[src/rtl/base_bitunswap_skid.sv]
// Registered descending-to-ascending bit-order converter with a two-entry skid buffer.
// Latency 1 cycle when empty; i_r is a pure register output (~skid valid), full throughput.
module base_bitunswap_skid #(
  parameter int width = 1
) (
  input  logic             clk,
  input  logic             reset,
  input  logic             i_v,
  output logic             i_r,
  input  logic [width-1:0] i_d,
  output logic             o_v,
  input  logic             o_r,
  output logic [0:width-1] o_d
);

  logic             m_v_q, m_v_d;
  logic             s_v_q, s_v_d;
  logic [width-1:0] m_d_q, m_d_d;
  logic [width-1:0] s_d_q, s_d_d;
  logic             acc;
  logic             pop;

  assign i_r = ~s_v_q;
  assign o_v = m_v_q;
  assign acc = i_v & ~s_v_q;
  assign pop = m_v_q & o_r;

  always_comb begin
    m_v_d = m_v_q;
    s_v_d = s_v_q;
    m_d_d = m_d_q;
    s_d_d = s_d_q;
    if (!m_v_q) begin
      if (acc) begin
        m_v_d = 1'b1;
        m_d_d = i_d;
      end
    end else if (pop) begin
      if (s_v_q) begin
        m_d_d = s_d_q;
        s_v_d = 1'b0;
      end else if (acc) begin
        m_d_d = i_d;
      end else begin
        m_v_d = 1'b0;
      end
    end else if (!s_v_q && acc) begin
      s_v_d = 1'b1;
      s_d_d = i_d;
    end
  end

  always_ff @(posedge clk or posedge reset) begin
    if (reset) begin
      m_v_q <= 1'b0;
      s_v_q <= 1'b0;
      m_d_q <= '0;
      s_d_q <= '0;
    end else begin
      m_v_q <= m_v_d;
      s_v_q <= s_v_d;
      m_d_q <= m_d_d;
      s_d_q <= s_d_d;
    end
  end

  // Index-for-index copy into the ascending port, which bit-reverses the packed value.
  always_comb begin
    for (int k = 0; k < width; k++) begin
      o_d[k] = m_d_q[k];
    end
  end

endmodule

[config.mk]
export PLATFORM = asap7
export DESIGN_NAME = base_bitunswap_skid
export DESIGN_NICKNAME = d
export VERILOG_FILES = /design/src/rtl/base_bitunswap_skid.sv
export SDC_FILE = /design/constraint.sdc
export NUM_CORES = 1
export LEC_CHECK = 0
export BUFFER_PORTS_ARGS = -buffer_cell BUFx2_ASAP7_75t_R
export CORE_AREA = 1 1 5.1 5.3
export CORNER = BC
export CTS_CLUSTER_SIZE = 12
export DETAILED_ROUTE_END_ITERATION = 7
export DIE_AREA = 0 0 6.1 6.3
export PLACE_DENSITY_LB_ADDON = 0.1
export SLEW_MARGIN = 20
export SYNTH_ARGS = -nofsm -noshare
export SYNTH_HDL_FRONTEND = slang
export SYNTH_SLANG_ARGS = --single-unit
[constraint.sdc]
# times in ps, capacitances in fF
create_clock -name clk -period 180 [get_ports clk]
set_clock_uncertainty 20 [all_clocks]
set_input_delay 54 -clock clk [delete_from_list [all_inputs] [get_ports clk]]
set_output_delay 54 -clock clk [all_outputs]
set_load 1 [all_outputs]
==> impl_metrics.json, run 1 <==
{
  "start_kind": "flip-flop",
  "fin_tns_setup_ps": 0,
  "synth_comb_area_leader": "compound AO/OA/AOI/OAI gates",
  "grt_pass1_wl_um": 115,
  "p_leak_nw": 2.15,
  "synth_xor_area_share_pct": 0,
  "drt-total-wl_um": 66,
  "design_area_um2": 5.31,
  "fp.dieW_um": 6.10,
  "core_um2": 16.4,
  "io_buffers": 7,
  "vias": 268,
  "synth-main-ff-cell": "DFFASRHQNx1",
  "cts_tree": "built",
  "wl_per_cell_um": 0.930,
  "die_h_um": 6.30,
  "ys_seq_area_share_pct": 44.6,
  "ioPinCount": 8,
  "yosys_warnings": 1,
  "synthArstFlopShare_pct": 100,
  "required_ps": 106,
  "ant_nets": 0,
  "synth.top_cell.area_share_pct": 44.6,
  "netlist_area_um2": 3.40,
  "n_fill_cell": 92,
  "areaGrowthSynthToFinish_pct": 56.2,
  "p_per_area_mw_per_mm2": 41700,
  "synthAdderAreaFrac_pct": 0,
  "crit_arrival_ps": 96,
  "synthCells": 26,
  "dp_hpwl_um": 56.3,
  "clkSinkCount": 4,
  "avgSynthCellArea_um2": 0.131,
  "crit_end": "o_v",
  "path_cells": "INVx2, BUFx2",
  "ir_drop_v": 0.00686,
  "clk_pin_slew_ps": 7,
  "drive_gt1_share_pct": 51.2,
  "die_area_um2": 38.4,
  "slew_violations": 0,
  "wl_m2_um": 24,
  "ctsHoldBuffers": 0,
  "rsz0062_at_grt": "no",
  "ctsRootBufferMaster": "BUFx2",
  "cts_buffer_depth": 2,
  "synth.distinct_cells": 15,
  "setup_viol": 0,
  "gp_congestion": 0.458,
  "synth_seq_cells": 4,
  "drt_iter0_markers": 0,
  "worstSetupStartpoint": "o_v",
  "antenna_cells": 0,
  "critPathKind": "reg2out",
  "core.rowCount": 15,
  "yosysTopAreaCell": "DFFASRHQNx1",
  "wl_m4_um": 6,
  "yosys.area_share.simple_pct": 13.3,
  "finalHoldViolations": 0,
  "rr_worst_depth": 5,
  "synth_compound_area_share_pct": 30.0,
  "r2r-start": "s_v_q",
  "drc": 0,
  "r2r_setup_slack_ps": 24,
  "min_period_ps": 170,
  "maxCapViolations": 0,
  "path_depth": 2,
  "path_delay_family": "flip-flops",
  "worstMarginPinSlew_ps": 24.1,
  "relSlewSlack_pct": 92.5,
  "post_cts_resized": 0,
  "ctsHtreeMaxLevel": 1,
  "synthTopCellsByArea": "DFFASRHQNx1 (45%), OA21x2 (9.0%), AOI221x1 (6.0%)",
  "overflow": 0,
  "status": "finished clean",
  "wl_m3_um": 30,
  "vias_per_cell": 3.77,
  "post-route-period-util_pct": 94.6,
  "grt_max_degree": 6,
  "placed_area_um2": 4.91,
  "endpoint_kind": "output port",
  "drtPass1Iterations": 1,
  "holdCritPathClass": "in2async",
  "grt_use_total_pct": 2.60,
  "top_layer": "M5",
  "slowest_stage": "DFFASRHQNx1",
  "worstPathMaxFanout": 4,
  "clock_latency_ps": 25,
  "reg2reg_to": "s_d_q",
  "start_util_pct": 20.7,
  "nets": 48,
  "crit_buf_inv": 2,
  "grt_pass1_vias": 284,
  "numCtsBuffers": 3,
  "synth_commonest_cells": "DFFASRHQNx1 (4), INVx1 (4), OA21x2 (3)",
  "cp_slowest_stage_delay_ps": 45,
  "fmax_mhz": 5870
}
timing repair:
action / CTS / global route
endpoints found under the hold margin: 0 / 0
setup buffers: 2 / 0
endpoints found under the setup margin: 2 / 0
cells by family after synthesis:
logic type      Yosys count
compound gates            9
buf+inv                   7
simple gates              5
flops                     4
other cells               1
worst register-to-register path, delay by kind of cell (launching register included):
kind                   cells  stage delay (ps)
AOI/OAI and AO/OA          1               17
and+or+nand+nor            2               36
buffers and inverters      2               29
DFF                        1               41
cell usage in the layout (no fill, tap or decap), types with 2 or more instances in the layout:
cell,count
AO21x1,2
BUFx2,10
BUFx3,2
DFFASRHQNx1,4
INVx1,4
INVx2,2
NAND2x1,2
OA21x2,3
TIEHIx1,4
registers in the layout, indices dropped and copies added (netlist names):
register,count
o_d,1
o_v,1
s_d_q,1
s_v_q,1
report_power, final:
group	total, W	internal, W	switching, W
logic	0.000114	0.0000633	0.0000511
clock network	0.0000343	0.0000219	0.0000124
registers	0.0000727	0.0000605	0.0000122
through the flow:
step	std cells	util (%)	setup slack [ps]	hold WS [ps]	total power [W]
after floorplan	29	-	27.7	26.0	0.000151
after global placement	66	30.0	12.9	29.0	0.000177
after detailed placement	66	30.0	13.1	28.7	0.000177
after CTS	71	32.4	8.97	11.8	0.000224
after global routing	71	32.4	6.66	11.3	0.000232
final	71	32.4	9.65	11.9	0.000222
how the worst min path moves through the flow:
stage,depth (start not counted),to
after floorplan,2,s_d_q
after global placement,2,s_d_q
after detailed placement,2,s_d_q
after CTS,2,o_d
after global routing,2,o_d
final,2,s_v_q
area by class of cell:
class / instances / area, um2 / area share [%]
timing repair buffer: 9 / 0.685 / 12.9
inverter: 7 / 0.365 / 6.87
clock buffer: 3 / 0.219 / 4.12
multi-input combinational: 14 / 1.47 / 27.7
sequential: 4 / 1.52 / 28.6
tie: 4 / 0.175 / 3.30
tap: 30 / 0.875 / 16.5
layer usage:
metal / global-route usage [%] / vias up
M1: - / 113
M2: 4.21 / 135
M3: 4.64 / 15
M4: 2.41 / 5
M5: 1.74 / 0
M6: 0 / 0
M7: 0 / -
Note: power is estimated with default switching activity, not from simulation.
==> run 2: changes to the inputs <==
- ABC_AREA: default -> 1
- RECOVER_POWER: default -> 100
==> impl_metrics.json, run 2 <==
{
  "status": "finished clean",
  "ctsRootBufferMaster": "BUFx2",
  "ioPinCount": 8,
  "fmax_mhz": 5750,
  "synth-main-ff-cell": "DFFASRHQNx1",
  "synth.distinct_cells": 12,
  "path_cells": "BUFx2",
  "ys_seq_area_share_pct": 43.0,
  "clk_pin_slew_ps": 8,
  "relSlewSlack_pct": 87.7,
  "slowest_stage": "DFFASRHQNx1",
  "wl_per_cell_um": 0.901,
  "grt_pass1_vias": 284,
  "avgSynthCellArea_um2": 0.131,
  "ir_drop_v": 0.00629,
  "holdCritPathClass": "in2async",
  "drc": 0,
  "synth_commonest_cells": "INVx1 (6), DFFASRHQNx1 (4), NAND2x1 (3), NOR2x1 (3)",
  "die_h_um": 6.30,
  "hold-worst-slack_ps": 11.1,
  "gp_congestion": 0.479,
  "finalHoldViolations": 0,
  "final_cell_mix": "BUFx2 (12), INVx1 (6), DFFASRHQNx1 (4), TIEHIx1 (4)",
  "required_ps": 106,
  "drtPass1Iterations": 1,
  "p_leak_nw": 2.14,
  "r2r-start": "o_v",
  "endpoint_kind": "output port",
  "cts_tree": "built",
  "wl_m4_um": 7,
  "worstMarginPinSlew_ps": 39.5,
  "crit_arrival_ps": 100,
  "rsz0062_at_grt": "no",
  "vias_per_cell": 3.58,
  "areaGrowthSynthToFinish_pct": 49.2,
  "cp_slowest_stage_delay_ps": 53,
  "fin_tns_setup_ps": 0,
  "antenna_cells": 0,
  "synthArstFlopShare_pct": 100,
  "synth_seq_cells": 4,
  "core_um2": 16.4,
  "yosysMostFrequentCell": "INVx1",
  "p_per_area_mw_per_mm2": 40000,
  "drt-total-wl_um": 64,
  "setup_viol": 0,
  "start_kind": "flip-flop",
  "synthTopCellsByArea": "DFFASRHQNx1 (43%), INVx1 (7.4%), NAND2x1 (7.4%)",
  "nets": 48,
  "fp.dieW_um": 6.10,
  "yosysTopAreaCell": "DFFASRHQNx1",
  "post-route-period-util_pct": 96.6,
  "grt_pass1_wl_um": 115,
  "ant_nets": 0,
  "reg2reg_to": "o_d",
  "path_delay_family": "flip-flops",
  "wl_m3_um": 29,
  "critPathKind": "reg2out",
  "core.rowCount": 15,
  "cts_buffer_depth": 2,
  "worstPathMaxFanout": 4,
  "io_buffers": 7,
  "grt_use_total_pct": 2.52,
  "synthCells": 27,
  "netlist_area_um2": 3.53,
  "overflow": 0,
  "clock_latency_ps": 25,
  "vias": 254,
  "slew_violations": 0,
  "maxCapViolations": 0,
  "start_util_pct": 21.5,
  "wl_m2_um": 25,
  "r2r_setup_slack_ps": 36,
  "ctsHoldBuffers": 0,
  "synth.top_cell.area_share_pct": 43.0,
  "grt_max_degree": 6,
  "drive_gt1_share_pct": 34.1,
  "min_period_ps": 174,
  "drt_iter0_markers": 0,
  "final_common_cell": "BUFx2",
  "top_layer": "M5",
  "numCtsBuffers": 3,
  "yosys_warnings": 1,
  "crit_buf_inv": 1,
  "rr_worst_depth": 5,
  "dp_hpwl_um": 54.6,
  "die_area_um2": 38.4,
  "ctsHtreeMaxLevel": 1,
  "clkSinkCount": 4
}
## run 2: cell types whose count changed in the layout (fill, tap and decap cells not counted), sizes merged, moves of 2 or more
cell,change
AOI21,+2
NAND2,+2
NOR2,+3
OA21,-3
OAI21,+2
## run 2: worst max-delay path by stage
stage,start,to,cells past startpoint
floorplan,s_v_q,s_d_q,5
global placement,o_v,o_v,2
detailed placement,o_v,o_v,2
CTS,s_v_q,i_r,1
global route,s_v_q,i_r,1
finish,s_v_q,i_r,1
## run 2: cell type report
| class | instances | area (um2) |
|---|---|---|
| clock buffers | 3 | 0.219 |
| fillers | 101 | 11.1 |
| inverters | 6 | 0.262 |
| multi-input cells | 15 | 1.56 |
| flip-flops and latches | 4 | 1.52 |
| well taps | 30 | 0.875 |
| tie cells | 4 | 0.175 |
| repair buffers | 9 | 0.656 |
## run 2: cells by family after synthesis
logic type | after synthesis | synth area share [%]
compound gates | 6 | 18.2
buf+inv | 7 | 11.6
other cells | 1 | 1.24
simple gates | 9 | 26.0
flops | 4 | 43.0
## run 2: stage by stage
step	total power, W	std cells	area, um2	setup WS (ps)	util, %
final	0.000211	71	5.26	6.10	32.1
after global routing	0.000220	71	5.26	3.42	32.1
after CTS	0.000216	71	5.29	4.48	32.3
after detailed placement	0.000174	67	4.99	26.3	30.4
after global placement	0.000175	67	4.99	26.6	30.4
after floorplan	0.000156	30	3.66	40.1	-
## run 2: power breakdown
group	internal (W)	total, W	switching (W)
sequential	0.0000593	0.0000736	0.0000142
combinational	0.0000462	0.000102	0.0000554
clock	0.0000219	0.0000354	0.0000135
## run 2: routing by layer
| layer | vias to the layer above | global-route usage, % |
|---|---|---|
| M3 | 12 | 4.64 |
| M7 | - | 0 |
| M1 | 104 | - |
| M4 | 2 | 2.06 |
| M2 | 136 | 4.32 |
| M5 | 0 | 1.52 |
| M6 | 0 | 0 |
## run 2: worst reg2reg max path, stage delays in order, from the launching register on
cell         delay (ps)
DFFASRHQNx1          42
BUFx2                20
NOR2x1               19
INVx1                13
AOI21x1              10
NOR2x1                8
## run 2: repair_timing
action	in CTS	in global routing
setup buffers	1	0
resized for setup	0	0
setup endpoints to repair	1	0
endpoints found under the hold margin	0	0
